===== config.mk =====
export PLATFORM = asap7
export DESIGN_NAME = chacha_bus_master_flat
export DESIGN_NICKNAME = d
export VERILOG_FILES = /design/src/rtl/chacha_bus_master_if.sv /design/src/rtl/chacha_bus_master.sv /design/src/flat_wrapper.sv
export SDC_FILE = /design/constraint.sdc
export NUM_CORES = 1
export LEC_CHECK = 0
export CAP_MARGIN = 30
export CORE_MARGIN = 1.2
export CORE_UTILIZATION = 60
export CORNER = TC
export CTS_CLUSTER_SIZE = 12
export DETAILED_ROUTE_END_ITERATION = 8
export DONT_BUFFER_PORTS = 1
export PLACE_DENSITY = 0.78
export SLEW_MARGIN = 20
export SYNTH_ARGS = -nofsm -noshare
export SYNTH_HDL_FRONTEND = slang
export SYNTH_SLANG_ARGS = --single-unit

===== constraint.sdc =====
# times in ps, capacitances in fF
create_clock -name clk -period 1050 [get_ports clk]
set_clock_uncertainty 5 [all_clocks]
set_input_delay 52.5 -clock clk [delete_from_list [all_inputs] [get_ports clk]]
set_output_delay 52.5 -clock clk [all_outputs]
set_load 0.5 [all_outputs]

===== src/rtl/chacha_bus_master_if.sv =====
// Host job/stream handshakes and the core register-bus signals of chacha_bus_master,
// bundled so the sequencer and its environment connect through one port.
interface chacha_bus_master_if;
    // Streams: a word moves on any rising edge where valid and ready are both 1.
    // The source holds valid and data stable until that edge, and ready may depend on state only.
    logic        start;
    logic [7:0]  num_blocks;
    logic        busy;
    logic        done;
    logic        error;
    logic        in_valid;
    logic        in_ready;
    logic [31:0] in_data;
    logic        out_valid;
    logic        out_ready;
    logic [31:0] out_data;
    logic        cs;
    logic        we;
    logic [7:0]  address;
    logic [31:0] write_data;
    logic [31:0] read_data;

    modport master (
        input  start, num_blocks, in_valid, in_data, out_ready, read_data,
        output busy, done, error, in_ready, out_valid, out_data, cs, we, address, write_data
    );

    modport slave (
        output start, num_blocks, in_valid, in_data, out_ready, read_data,
        input  busy, done, error, in_ready, out_valid, out_data, cs, we, address, write_data
    );
endinterface


===== src/rtl/chacha_bus_master.sv =====
// Sequencer that programs the chacha20_poly1305_bus register map from a word stream
// and returns 16 result words per block on an output stream.
module chacha_bus_master #(
    parameter int POLL_LIMIT = 1024
) (
    input  logic                       clk,
    input  logic                       reset_n,
    chacha_bus_master_if.master        bus_if,
    output logic [3:0]                 dbg_state_o
);
    typedef enum logic [3:0] {
        IDLE, KEY, NONCE, INIT, POLL_I, DATA, NEXT, POLL_N, READ, FIN
    } state_t;

    localparam int PW = $clog2(POLL_LIMIT) + 1;
    localparam logic [7:0] ADDR_CTRL   = 8'h08;
    localparam logic [7:0] ADDR_STATUS = 8'h09;
    localparam logic [7:0] ADDR_KEY    = 8'h10;
    localparam logic [7:0] ADDR_NONCE  = 8'h20;
    localparam logic [7:0] ADDR_DIN    = 8'h30;
    localparam logic [7:0] ADDR_RES    = 8'h40;

    state_t        state_q, state_d;
    logic [7:0]    blocks_q, blocks_d;
    logic [3:0]    widx_q, widx_d;
    logic [PW-1:0] pcnt_q, pcnt_d;
    logic          cs_q, cs_d, we_q, we_d;
    logic [7:0]    addr_q, addr_d;
    logic [31:0]   wdata_q, wdata_d;
    logic          out_valid_q, out_valid_d;
    logic [31:0]   out_data_q, out_data_d;
    logic          error_q, error_d;
    logic          in_hs, status_rd, rd_commit;

    assign bus_if.in_ready = (state_q == KEY) || (state_q == NONCE) || (state_q == DATA);
    assign in_hs     = bus_if.in_valid && bus_if.in_ready;
    assign status_rd = cs_q && !we_q;
    // A result read launched on a prediction of out_ready is simply retried if the slot is still full.
    assign rd_commit = (state_q == READ) && cs_q && !we_q && (!out_valid_q || bus_if.out_ready);

    always_comb begin
        state_d     = state_q;
        blocks_d    = blocks_q;
        widx_d      = widx_q;
        pcnt_d      = pcnt_q;
        cs_d        = 1'b0;
        we_d        = 1'b0;
        addr_d      = addr_q;
        wdata_d     = wdata_q;
        out_valid_d = out_valid_q && !bus_if.out_ready;
        out_data_d  = out_data_q;
        error_d     = 1'b0;

        case (state_q)
            IDLE: if (bus_if.start) begin
                state_d  = KEY;
                blocks_d = bus_if.num_blocks;
                widx_d   = 4'd0;
            end
            KEY, NONCE, DATA: if (in_hs) begin
                cs_d    = 1'b1;
                we_d    = 1'b1;
                wdata_d = bus_if.in_data;
                widx_d  = widx_q + 4'd1;
                if (state_q == KEY) begin
                    addr_d = ADDR_KEY + {4'h0, widx_q};
                    if (widx_q == 4'd7) begin
                        state_d = NONCE;
                        widx_d  = 4'd0;
                    end
                end else if (state_q == NONCE) begin
                    addr_d = ADDR_NONCE + {4'h0, widx_q};
                    if (widx_q == 4'd2) begin
                        state_d = INIT;
                        widx_d  = 4'd0;
                    end
                end else begin
                    addr_d = ADDR_DIN + {4'h0, widx_q};
                    if (widx_q == 4'd15) begin
                        state_d = NEXT;
                        widx_d  = 4'd0;
                    end
                end
            end
            INIT, NEXT: begin
                cs_d    = 1'b1;
                we_d    = 1'b1;
                addr_d  = ADDR_CTRL;
                wdata_d = (state_q == INIT) ? 32'h1 : 32'h2;
                state_d = (state_q == INIT) ? POLL_I : POLL_N;
                pcnt_d  = '0;
            end
            POLL_I, POLL_N: begin
                cs_d   = 1'b1;
                addr_d = ADDR_STATUS;
                if (status_rd) begin
                    if (bus_if.read_data[0]) begin
                        cs_d   = 1'b0;
                        widx_d = 4'd0;
                        if (state_q == POLL_N) state_d = READ;
                        else if (blocks_q == 8'd0) state_d = FIN;
                        else state_d = DATA;
                    end else if (pcnt_q == PW'(POLL_LIMIT - 1)) begin
                        cs_d    = 1'b0;
                        error_d = 1'b1;
                        state_d = IDLE;
                    end else begin
                        pcnt_d = pcnt_q + PW'(1);
                    end
                end
            end
            READ: if (rd_commit) begin
                out_valid_d = 1'b1;
                out_data_d  = bus_if.read_data;
                widx_d      = widx_q + 4'd1;
                if (widx_q == 4'd15) begin
                    blocks_d = blocks_q - 8'd1;
                    state_d  = (blocks_q == 8'd1) ? FIN : DATA;
                end
            end
            FIN: state_d = IDLE;
            default: state_d = IDLE;
        endcase

        // Result reads keep one word per cycle flowing while the consumer is taking words.
        if (state_d == READ && (!out_valid_d || bus_if.out_ready)) begin
            cs_d   = 1'b1;
            we_d   = 1'b0;
            addr_d = ADDR_RES + {4'h0, widx_d};
        end
        if (state_d == FIN && state_q != FIN) begin
            cs_d    = 1'b1;
            we_d    = 1'b1;
            addr_d  = ADDR_CTRL;
            wdata_d = 32'h4;
        end
    end

    always_ff @(posedge clk) begin
        if (!reset_n) begin
            state_q     <= IDLE;
            blocks_q    <= 8'd0;
            widx_q      <= 4'd0;
            pcnt_q      <= '0;
            cs_q        <= 1'b0;
            we_q        <= 1'b0;
            addr_q      <= 8'd0;
            wdata_q     <= 32'd0;
            out_valid_q <= 1'b0;
            out_data_q  <= 32'd0;
            error_q     <= 1'b0;
        end else begin
            state_q     <= state_d;
            blocks_q    <= blocks_d;
            widx_q      <= widx_d;
            pcnt_q      <= pcnt_d;
            cs_q        <= cs_d;
            we_q        <= we_d;
            addr_q      <= addr_d;
            wdata_q     <= wdata_d;
            out_valid_q <= out_valid_d;
            out_data_q  <= out_data_d;
            error_q     <= error_d;
        end
    end

    assign bus_if.busy       = (state_q != IDLE);
    assign bus_if.done       = (state_q == FIN);
    assign bus_if.error      = error_q;
    assign bus_if.out_valid  = out_valid_q;
    assign bus_if.out_data   = out_data_q;
    assign bus_if.cs         = cs_q;
    assign bus_if.we         = we_q;
    assign bus_if.address    = addr_q;
    assign bus_if.write_data = wdata_q;
    assign dbg_state_o       = state_q;
endmodule


===== src/flat_wrapper.sv =====
// flat-port wrapper written by rule: the top's interface ports become plain ports
module chacha_bus_master_flat 
#(
    parameter int POLL_LIMIT = 1024
)
  (clk, reset_n, dbg_state_o, bus_if_start, bus_if_num_blocks, bus_if_in_valid, bus_if_in_data, bus_if_out_ready, bus_if_read_data, bus_if_busy, bus_if_done, bus_if_error, bus_if_in_ready, bus_if_out_valid, bus_if_out_data, bus_if_cs, bus_if_we, bus_if_address, bus_if_write_data);
  chacha_bus_master_if bus_if_i ();
  input  logic clk;
  input  logic reset_n;
  output logic [3:0] dbg_state_o;
  input wire logic [$bits(bus_if_i.start)-1:0] bus_if_start;
  input wire logic [$bits(bus_if_i.num_blocks)-1:0] bus_if_num_blocks;
  input wire logic [$bits(bus_if_i.in_valid)-1:0] bus_if_in_valid;
  input wire logic [$bits(bus_if_i.in_data)-1:0] bus_if_in_data;
  input wire logic [$bits(bus_if_i.out_ready)-1:0] bus_if_out_ready;
  input wire logic [$bits(bus_if_i.read_data)-1:0] bus_if_read_data;
  output wire logic [$bits(bus_if_i.busy)-1:0] bus_if_busy;
  output wire logic [$bits(bus_if_i.done)-1:0] bus_if_done;
  output wire logic [$bits(bus_if_i.error)-1:0] bus_if_error;
  output wire logic [$bits(bus_if_i.in_ready)-1:0] bus_if_in_ready;
  output wire logic [$bits(bus_if_i.out_valid)-1:0] bus_if_out_valid;
  output wire logic [$bits(bus_if_i.out_data)-1:0] bus_if_out_data;
  output wire logic [$bits(bus_if_i.cs)-1:0] bus_if_cs;
  output wire logic [$bits(bus_if_i.we)-1:0] bus_if_we;
  output wire logic [$bits(bus_if_i.address)-1:0] bus_if_address;
  output wire logic [$bits(bus_if_i.write_data)-1:0] bus_if_write_data;
  assign bus_if_i.start = bus_if_start;
  assign bus_if_i.num_blocks = bus_if_num_blocks;
  assign bus_if_i.in_valid = bus_if_in_valid;
  assign bus_if_i.in_data = bus_if_in_data;
  assign bus_if_i.out_ready = bus_if_out_ready;
  assign bus_if_i.read_data = bus_if_read_data;
  assign bus_if_busy = bus_if_i.busy;
  assign bus_if_done = bus_if_i.done;
  assign bus_if_error = bus_if_i.error;
  assign bus_if_in_ready = bus_if_i.in_ready;
  assign bus_if_out_valid = bus_if_i.out_valid;
  assign bus_if_out_data = bus_if_i.out_data;
  assign bus_if_cs = bus_if_i.cs;
  assign bus_if_we = bus_if_i.we;
  assign bus_if_address = bus_if_i.address;
  assign bus_if_write_data = bus_if_i.write_data;
  chacha_bus_master #(.POLL_LIMIT(POLL_LIMIT)) u_core (.clk(clk), .reset_n(reset_n), .bus_if(bus_if_i), .dbg_state_o(dbg_state_o));
endmodule

==> flow_metrics.tcl, run 1 <==
set metrics [dict create \
    fmax_mhz 1920 \
    grt_max_degree 64 \
    period_share_pct 49.5 \
    viasPerCell 7.58 \
    p_per_area_nw_per_um2 2730 \
    grt_pass1_vias 4597 \
    vias 5157 \
    end_kind "flip-flop" \
    final.setup.tns_ps 0 \
    yosys.area.top_type_share_pct 40.5 \
    cts_sinks 102 \
    min_period_ps 520 \
    clk_latency_ps 68 \
    n_antenna_cell 0 \
    crit_required_ps 1098 \
    die_area_um2 181 \
    cts_root_buf "BUFx4" \
    io_buffers 0 \
    cellLeakagePower_nw 72.5 \
    synth_common_cells "DFFHQNx1 (102), INVx1 (92), OA211x2 (75), NAND2x1 (40), OR2x2 (40)" \
    die_y_um 13.5 \
    start_util_pct 61.7 \
    max_cap_violations 0 \
    routed_wl_um 1490 \
    drc_errors 0 \
    setup_viol 0 \
    hold_depth 2 \
    routedLengthm2_um 567 \
    cts.path.max_buffers 2 \
    ctsHtreeMaxLevel 3 \
    ys_types 39 \
    wl_per_cell_um 2.19 \
    slew_headroom_pct 38.2 \
    ant_nets 0 \
    grt-ovfl-total 0 \
    hold_violations 0 \
    synth_cells 581 \
    area_growth_pct 5.30 \
    cts_setup_buffers 0 \
    drt-initial-drc-count 140 \
    dr.pass1.iters 4 \
    wl_m3_um 618 \
    status "finished, final reports clean" \
    rr_worst_depth 8 \
    crit_arrival_ps 568 \
    clk_pin_slew_ps 32 \
    grtUsageTotal_pct 9.70 \
    fill_cells 579 \
    yosys_warnings 1 \
    holdWs_ps 5.41 \
    post-dp-hpwl_um 1060 \
    synth_ff_type "DFFHQNx1" \
    cts_tree "done" \
    ir_drop_mv 1.65 \
    ys_seq_area_share_pct 40.5 \
    core_area_um2 119 \
    worstPathCellList "INVx2, AND4x1, OAI21x1, BUFx3, OA31x2, AO21x2, AND3x2, OA211x2" \
    rows 40 \
    hp-class "primary input to flip-flop" \
    start_kind "flip-flop" \
    worst-path-max-fanout 63 \
    m4_length_um 204 \
    grt_pass1_wl_um 2280 \
    drive_gt1_share_pct 41.5 \
    tightest_slew_ps 198 \
    syn_area_per_cell_um2 0.126 \
    synth_top_area_cell "DFFHQNx1" \
    ios 160 \
    nets 672 \
    syn-num-nets 658 \
    rsz0062_at_grt "no" \
    synth.most_common_cell "DFFHQNx1" \
    max_stage_delay_ps 109 \
    slowest_stage "DFFHQNx1" \
    final_max_slew_viol_count 0 \
    synth_area_leaders "DFFHQNx1 (41%), OA211x2 (12%), INVx1 (5.5%)" \
    path_class "flip-flop to flip-flop" \
    place_congestion 0.569 \
    synth_seq_cells 102 \
    die_x_um 13.5 \
    ys_async_sr_fraction_pct 0 \
    syn_area_um2 73.4 \
    cts_buffers 9 \
]
final cells by class:
| class | instances | area (um^2) | area share, % |
|---|---|---|---|
| clock buffers | 12 | 1.18 | 1.53 |
| clock inverters | 4 | 0.379 | 0.490 |
| multi-input cells | 347 | 36.4 | 47.1 |
| flip-flops and latches | 102 | 29.7 | 38.5 |
| inverters | 95 | 4.20 | 5.43 |
| tie cells | 1 | 0.0437 | 0.0566 |
| well taps | 80 | 2.33 | 3.02 |
| repair buffers | 39 | 3.00 | 3.89 |
flip-flops by register name, indices dropped and copies added, names as in the netlist:
signal,count
u_core.blocks_q,8
u_core.bus_if.address,7
u_core.bus_if.cs,1
u_core.bus_if.error,1
u_core.bus_if.out_data,32
u_core.bus_if.out_valid,1
u_core.bus_if.we,1
u_core.bus_if.write_data,32
u_core.dbg_state_o,4
u_core.pcnt_q,11
u_core.widx_q,4
metrics by stage:
stage | cell area, um^2 | utilization (%) | power [mW] | std cells | worst slack, ps
after global routing | 77.3 | 65.0 | 0.216 | 680 | 500
after detailed placement | 72.8 | 61.2 | 0.152 | 626 | 504
after floorplan | 73.4 | - | 0.152 | 581 | 655
final | 77.3 | 65.0 | 0.211 | 680 | 530
after global placement | 72.8 | 61.2 | 0.152 | 626 | 514
after CTS | 77.0 | 64.7 | 0.211 | 678 | 502
layer usage:
metal | vias up | share of wire [%] | global-route usage (%)
M2 | 2678 | 38 | 23.4
M4 | 84 | 14 | 3.63
M5 | 0 | 6.5 | 4.48
M3 | 402 | 42 | 16.6
M6 | 0 | 0 | 0
M7 | - | 0 | 0
M1 | 1993 | - | -
timing repair:
item / CTS / global route
gates resized for setup: 0 / 0
hold buffers: 36 / 0
endpoints found under the hold margin: 76 / 0
power breakdown:
group	internal, mW	switching, mW	total [mW]	leakage [nW]
logic	0.0143	0.0127	0.0271	48.2
clock network	0.0213	0.0389	0.0602	1.81
registers	0.120	0.00366	0.123	22.5
cells by family after synthesis:
kind of cell,synth area share [%]
compound gates,24.7
xor+xnor,1.97
buf+inv,9.81
flops,40.5
other cells,0.0596
simple gates,22.9
critical path: cells and delay by family, from the launching register on:
kind	cells	cell delay [ps]
buffers and inverters	2	116
DFF	1	109
AOI/OAI and AO/OA	4	160
and+or+nand+nor	2	106
cells in the final DEF, fill, tap and decap left out, drive strengths merged, types with 5 or more instances in the layout:
cell      n
OA21     22
AOI21     7
OA211    75
NAND2    40
DFFHQN  102
INV      99
NAND3     5
NOR2     10
BUF      51
OR3      10
OAI21     6
AO32      9
AND3     20
AND2     38
AND4      9
OR2      40
AO21     19
XNOR2     5
worst paths after layout:
path / slack, ps / startpoint / endpoint
setup / recovery: 530 / u_core.dbg_state_o[1]$_SDFF_PN0_ / u_core.bus_if.write_data[17]$_SDFFE_PP0P_
setup reg to reg: 530 / u_core.dbg_state_o[1]$_SDFF_PN0_ / u_core.bus_if.write_data[17]$_SDFFE_PP0P_
hold / removal: 5 / reset_n / u_core.bus_if.address[0]$_SDFFE_PP0P_
hold reg to reg: 65 / u_core.pcnt_q[7]$_SDFFE_PN0P_ / u_core.pcnt_q[7]$_SDFFE_PN0P_
(Power assumes the default switching activity.)
==> run 2: changes to the inputs <==
--- a/config.mk
+++ b/config.mk
@@ -5,6 +5,7 @@
 export SDC_FILE = /design/constraint.sdc
 export NUM_CORES = 1
 export LEC_CHECK = 0
+export ABC_AREA = 1
 export CAP_MARGIN = 30
 export CORE_MARGIN = 1.2
 export CORE_UTILIZATION = 60
==> constraint.sdc (replaced) <==
# times in ps, capacitances in fF
create_clock -name clk -period 525 [get_ports clk]
set_clock_uncertainty 5 [all_clocks]
set_input_delay 26.25 -clock clk [delete_from_list [all_inputs] [get_ports clk]]
set_output_delay 26.25 -clock clk [all_outputs]
set_load 0.5 [all_outputs]
==> run 2 against run 1 <==
Sequential cell count did not move; register-to-register slack got worse by 460 ps; clock-buffer cell count rose by 1; first-iteration DRC count rose by 50%; wire length rose by 25%; hold slack got worse by 2.7 ps; power rose by 130%; final cell count rose by 35%; core utilization rose by 8.3 points; critical path type unchanged; highest routed layer unchanged.
==> flow_metrics.tcl, run 2 <==
set metrics [dict create \
    syn_area_per_cell_um2 0.122 \
    worstPathCellList "XOR2x1, NOR2x1, NAND2x1, AOI21x1, INVx1, NAND2x1, NAND2x2, NAND2x2, INVx4, AND2x2" \
    post-dp-hpwl_um 1250 \
    hp-class "primary input to flip-flop" \
    n_antenna_cell 0 \
    rows 42 \
    hold_violations 0 \
    placed_area_um2 81.4 \
    synth.most_common_cell "INVx1" \
    drive_gt1_share_pct 42.9 \
    setup_viol 0 \
    finalNonFillerCells 918 \
    crit_arrival_ps 507 \
    wl_per_cell_um 2.02 \
    synth_adder_area_share_pct 0 \
    clk_pin_slew_ps 31 \
    yosys.area.top_type_share_pct 36.5 \
    p_per_area_nw_per_um2 4940 \
    place_congestion 0.603 \
    cellLeakagePower_nw 95.9 \
    ys_types 36 \
    viasPerCell 6.89 \
    syn_area_um2 81.6 \
    core_area_um2 132 \
    slew_headroom_pct 37.7 \
    synth_seq_cells 102 \
    nets 907 \
    setup_ws_ps 67.6 \
    io_buffers 0 \
    die_x_um 14.1 \
    multi_input_area_um2 42.8 \
    period_share_pct 87.1 \
    synth_cells 671 \
    yosys_warnings 1 \
    start_util_pct 61.9 \
    syn-num-nets 748 \
    dp.cells 728 \
    cts_tree "done" \
    cts_root_buf "BUFx4" \
    routed_wl_um 1850 \
    holdWs_ps 2.72 \
    grt_max_degree 53 \
    rsz0062_at_grt "no" \
    grt-ovfl-total 0 \
    ir_drop_mv 2.55 \
    die_area_um2 198 \
    fin_area_um2 96.4 \
    cts_buffers 9 \
    slowest_stage "DFFHQNx1" \
    synth-xor-area-share_pct 1.02 \
    end_kind "flip-flop" \
    grtUsageTotal_pct 11.0 \
    cts.path.max_buffers 2 \
    layout_commonest_cell "BUFx2" \
    final.setup.tns_ps 0 \
    final_max_slew_viol_count 0 \
    synth_top_area_cell "DFFHQNx1" \
    synth_area_leaders "DFFHQNx1 (36%), OA21x2 (11%), INVx1 (6.8%)" \
    grt_pass1_wl_um 2810 \
    vias 6327 \
    drt-initial-drc-count 210 \
    min_period_ps 457 \
    drc_errors 0 \
    cts_sinks 102 \
    final_cell_mix "BUFx2 (175), INVx1 (127), DFFHQNx1 (102)" \
    synth_comb_area_leader "simple AND/OR/NAND/NOR gates" \
    fmax_mhz 2190 \
    tightest_slew_ps 199 \
    path_class "flip-flop to flip-flop" \
    grt_pass1_vias 5882 \
    fill_cells 650 \
    start_kind "flip-flop" \
    cts.repair.resized 0 \
    max_stage_delay_ps 114 \
    ys_seq_area_share_pct 36.5 \
    synth-simple-area-share_pct 25.8 \
    ios 160 \
    ys_async_sr_fraction_pct 0 \
    ctsHtreeMaxLevel 3 \
    synth_ff_type "DFFHQNx1" \
    seqCellArea_um2 29.7 \
    die_y_um 14.1 \
    crit_required_ps 575 \
    ant_nets 0 \
    max_cap_violations 0 \
    pre_cts_ws_ps 83.1 \
    dr.pass1.iters 4 \
    status "finished, final reports clean" \
    synth_common_cells "INVx1 (127), DFFHQNx1 (102), OA21x2 (91), NOR2x1 (59), NAND2x1 (54)" \
    area_growth_pct 18.2 \
    clk_latency_ps 67 \
    synth-compound-area-share_pct 25.6 \
    worst-path-max-fanout 33 \
]
## run 2: stage by stage
step                      total power [mW]  util, %
after global routing                 0.487     73.2
after CTS                            0.473     71.8
final                                0.476     73.2
after detailed placement             0.303     61.8
after floorplan                      0.304        -
after global placement               0.302     61.8
## run 2: per-layer routing
metal  share of wire, %  vias to the layer above  wire length [um]  track usage (%)
M6                    0                        0                 0                0
M5                  7.0                        0               129             4.23
M2                   33                     3283               607             22.7
M1                    -                     2461                 -                -
M7                    0                        -                 0                0
M4                   11                      127               205             3.43
M3                   49                      456               911             23.2
## run 2: kinds of logic (layout without fill, tap and decap cells)
group | after synthesis | count (layout)
AOI/OAI and AO/OA | 195 | 195
DFF | 102 | 102
and+or+nand+nor | 204 | 204
other | 1 | 1
buffers and inverters | 164 | 327
xor gates and xnor gates | 5 | 5
## run 2: cell type report
class	instances	share of cell area, %
multi-input combinational	404	44.4
sequential	102	30.8
timing repair buffer	179	13.6
inverter	133	6.20
tap	84	2.54
clock buffer	13	2.19
clock inverter	2	0.197
tie	1	0.0454
## run 2: repair_timing
action	in CTS	in global routing
endpoints found under the hold margin	93	26
setup buffers	0	0
hold buffers	149	26
endpoints found under the setup margin	0	0
## run 2: final timing paths
check                                              end  cells past startpoint  slack [ps]                             start
min reg2reg              u_core.pcnt_q[2]$_SDFFE_PN0P_                      1          54     u_core.pcnt_q[2]$_SDFFE_PN0P_
max          u_core.bus_if.write_data[31]$_SDFFE_PP0P_                     10          68  u_core.dbg_state_o[0]$_SDFF_PN0_
min           u_core.bus_if.write_data[0]$_SDFFE_PP0P_                      5           3                 bus_if_in_data[0]
max reg2reg  u_core.bus_if.write_data[31]$_SDFFE_PP0P_                     10          68  u_core.dbg_state_o[0]$_SDFF_PN0_
## run 2: critical path: cells and delay by family, from the launching register on
| family | cells | cell delay, ps |
|---|---|---|
| and+or+nand+nor | 6 | 165 |
| DFF | 1 | 114 |
| buffers and inverters | 2 | 68 |
| xor gates and xnor gates | 1 | 57 |
| AOI/OAI and AO/OA | 1 | 18 |
## run 2: report_power, final
group          leakage (nW)  switching [mW]  internal [mW]
combinational          70.3          0.0387         0.0366
sequential             22.5         0.00407          0.236
clock                  3.18          0.0777         0.0824
==> run 3: changes to the inputs <==
--- a/config.mk
+++ b/config.mk
@@ -6,14 +6,14 @@
 export NUM_CORES = 1
 export LEC_CHECK = 0
 export ABC_AREA = 1
+export BUFFER_PORTS_ARGS = -buffer_cell BUFx2_ASAP7_75t_R
 export CAP_MARGIN = 30
 export CORE_MARGIN = 1.2
-export CORE_UTILIZATION = 60
+export CORE_UTILIZATION = 55
 export CORNER = TC
 export CTS_CLUSTER_SIZE = 12
 export DETAILED_ROUTE_END_ITERATION = 8
-export DONT_BUFFER_PORTS = 1
-export PLACE_DENSITY = 0.78
+export PLACE_DENSITY = 0.83
 export SLEW_MARGIN = 20
 export SYNTH_ARGS = -nofsm -noshare
 export SYNTH_HDL_FRONTEND = slang
==> run 3 against run 2 <==
Combinational power increased by 10%; wire length increased by 0.76%; sequential share of layout area decreased by 1.9 points; core utilization decreased by 1.6 points; clock-buffer cell count increased by 1; highest routed layer unchanged; die area increased by 7.5%; register-to-register slack improved by 5 ps; sequential power about the same; critical endpoint unchanged; critical path depth unchanged; first-iteration DRC count decreased by 32%; setup slack improved by 5.1 ps; hold slack improved by 2.6 ps.
==> flow_metrics.tcl, run 3 (synthesis results as in run 2) <==
set metrics [dict create \
    drt-initial-drc-count 142 \
    crit_required_ps 574 \
    hold_buffers 99 \
    cts_setup_buffers 0 \
    cts.repair.resized 0 \
    cts_tree "done" \
    power.total_mw 0.494 \
    fmax_mhz 2210 \
    holdWs_ps 5.34 \
    m4_length_um 173 \
    cts_buffers 9 \
    ctsHtreeMaxLevel 3 \
    status "finished, final reports clean" \
    setup_ws_ps 72.8 \
    vias 6578 \
    p_per_area_nw_per_um2 4800 \
    final_cell_mix "BUFx2 (258), INVx1 (127), DFFHQNx1 (102)" \
    io_buffers 158 \
    clk_latency_ps 68 \
    start_kind "flip-flop" \
    ios 160 \
    cts_root_buf "BUFx4" \
    ant_nets 0 \
    cts_sinks 102 \
    end_kind "flip-flop" \
    grt_pass1_vias 6406 \
    n_antenna_cell 0 \
    die_x_um 14.6 \
    area_growth_pct 26.2 \
    final.setup.tns_ps 0 \
    die_area_um2 212 \
    start_util_pct 56.8 \
    path_class "flip-flop to flip-flop" \
    period_share_pct 86.1 \
    min_period_ps 452 \
    gr-usage-m3_pct 22.8 \
    drive_gt1_share_pct 48.1 \
    rsz0062_at_grt "no" \
    tightest_slew_ps 177 \
    slew_headroom_pct 44.8 \
    grt-ovfl-total 0 \
    routed_wl_um 1870 \
    pwr-share-clk_pct 34.5 \
    grt_pass1_wl_um 2980 \
    worst-path-max-fanout 33 \
    crit_arrival_ps 501 \
    power_frac_seq_pct 48.7 \
    grtUsageTotal_pct 10.8 \
    power_frac_comb_pct 16.8 \
    final_max_slew_viol_count 0 \
    nets 991 \
    ir_drop_mv 2.16 \
    routedLengthm2_um 657 \
    rows 44 \
    internal-power_mw 0.372 \
    clk_pin_slew_ps 31 \
    setup_viol 0 \
    cts.path.max_buffers 2 \
    slowest_stage "DFFHQNx1" \
    m2_usage_pct 22.7 \
    swShare_pct 24.5 \
    drc_errors 0 \
    switchingPower_mw 0.121 \
    grt_max_degree 34 \
    critical_path.top_delay_family "simple AND/OR/NAND/NOR gates" \
    post-dp-hpwl_um 1360 \
    layout_commonest_cell "BUFx2" \
    die_y_um 14.6 \
    wl_m3_um 932 \
    worstPathCellList "XOR2x1, NOR2x1, NAND2x1, AOI21x1, INVx1, NAND2x1, NAND2x2, NAND2x2, INVx4, AND2x2" \
    cellLeakagePower_nw 103 \
    max_stage_delay_ps 116 \
    pre_cts_ws_ps 84.1 \
    dr.pass1.iters 4 \
    grt.m4_usage_pct 2.33 \
    wl_per_cell_um 1.86 \
    path_buf_inv 2 \
    busiest_layer "M3" \
    viasPerCell 6.54 \
    hold_violations 0 \
    hp-class "primary input to flip-flop" \
    max_cap_violations 0 \
    core_area_um2 144 \
    place_congestion 0.629 \
]
[run 3: changes by cell type in the layout (fill, tap and decap cells not counted), sizes merged]
| cell | previous run | this run |
|---|---|---|
| BUF | 192 | 277 |
| INV | 135 | 134 |
[run 3: layout make-up]
cell class                 count  area, um^2
tap                           88        2.57
clock buffer                  14        2.41
multi-input combinational    404        42.8
timing repair buffer         263        19.2
tie                            1      0.0437
sequential                   102        29.7
clock inverter                 1       0.117
fill                         710        40.8
inverter                     133        5.98
[run 3: worst register-to-register path: stages (launching register included)]
cell and delay [ps]:
DFFHQNx1 116, XOR2x1 58, NOR2x1 38, NAND2x1 29, AOI21x1 18, INVx1 20
NAND2x1 18, NAND2x2 24, NAND2x2 22, INVx4 44, AND2x2 47
[run 3: per-stage QoR]
step / cells / util (%) / instance area, um^2
after floorplan: 671 / - / 81.6
after global placement: 891 / 64.8 / 93.1
after detailed placement: 891 / 64.8 / 93.1
after CTS: 1005 / 71.6 / 103
after global routing: 1006 / 71.6 / 103
final: 1006 / 71.6 / 103
[run 3: worst paths after layout]
check,cells past startpoint,slack [ps],from,end
worst max-delay path,10,73,u_core.dbg_state_o[0]$_SDFF_PN0_,u_core.bus_if.write_data[31]$_SDFFE_PP0P_
worst min-delay path,3,5,bus_if_out_ready,u_core.bus_if.out_valid$_SDFF_PN0_
worst max register to register,10,73,u_core.dbg_state_o[0]$_SDFF_PN0_,u_core.bus_if.write_data[31]$_SDFFE_PP0P_
worst min register to register,1,54,u_core.pcnt_q[2]$_SDFFE_PN0P_,u_core.pcnt_q[2]$_SDFFE_PN0P_
[run 3: power groups by stage]
stage,registers [mW],logic (mW),clock network (mW)
2_1_floorplan,0.249,0.0546,0
3_3_place_gp,0.250,0.0685,0
3_5_place_dp,0.251,0.0695,0
4_1_cts,0.240,0.0821,0.172
5_1_grt,0.241,0.0868,0.178
6_report,0.240,0.0830,0.170
[run 3: metal layers]
layer  vias to the layer above  share of wire [%]
M2                        3410                 35
M1                        2630                  -
M7                           -                  0
M6                           0                  0
M3                         426                 50
M5                           0                5.6
M4                         112                9.3
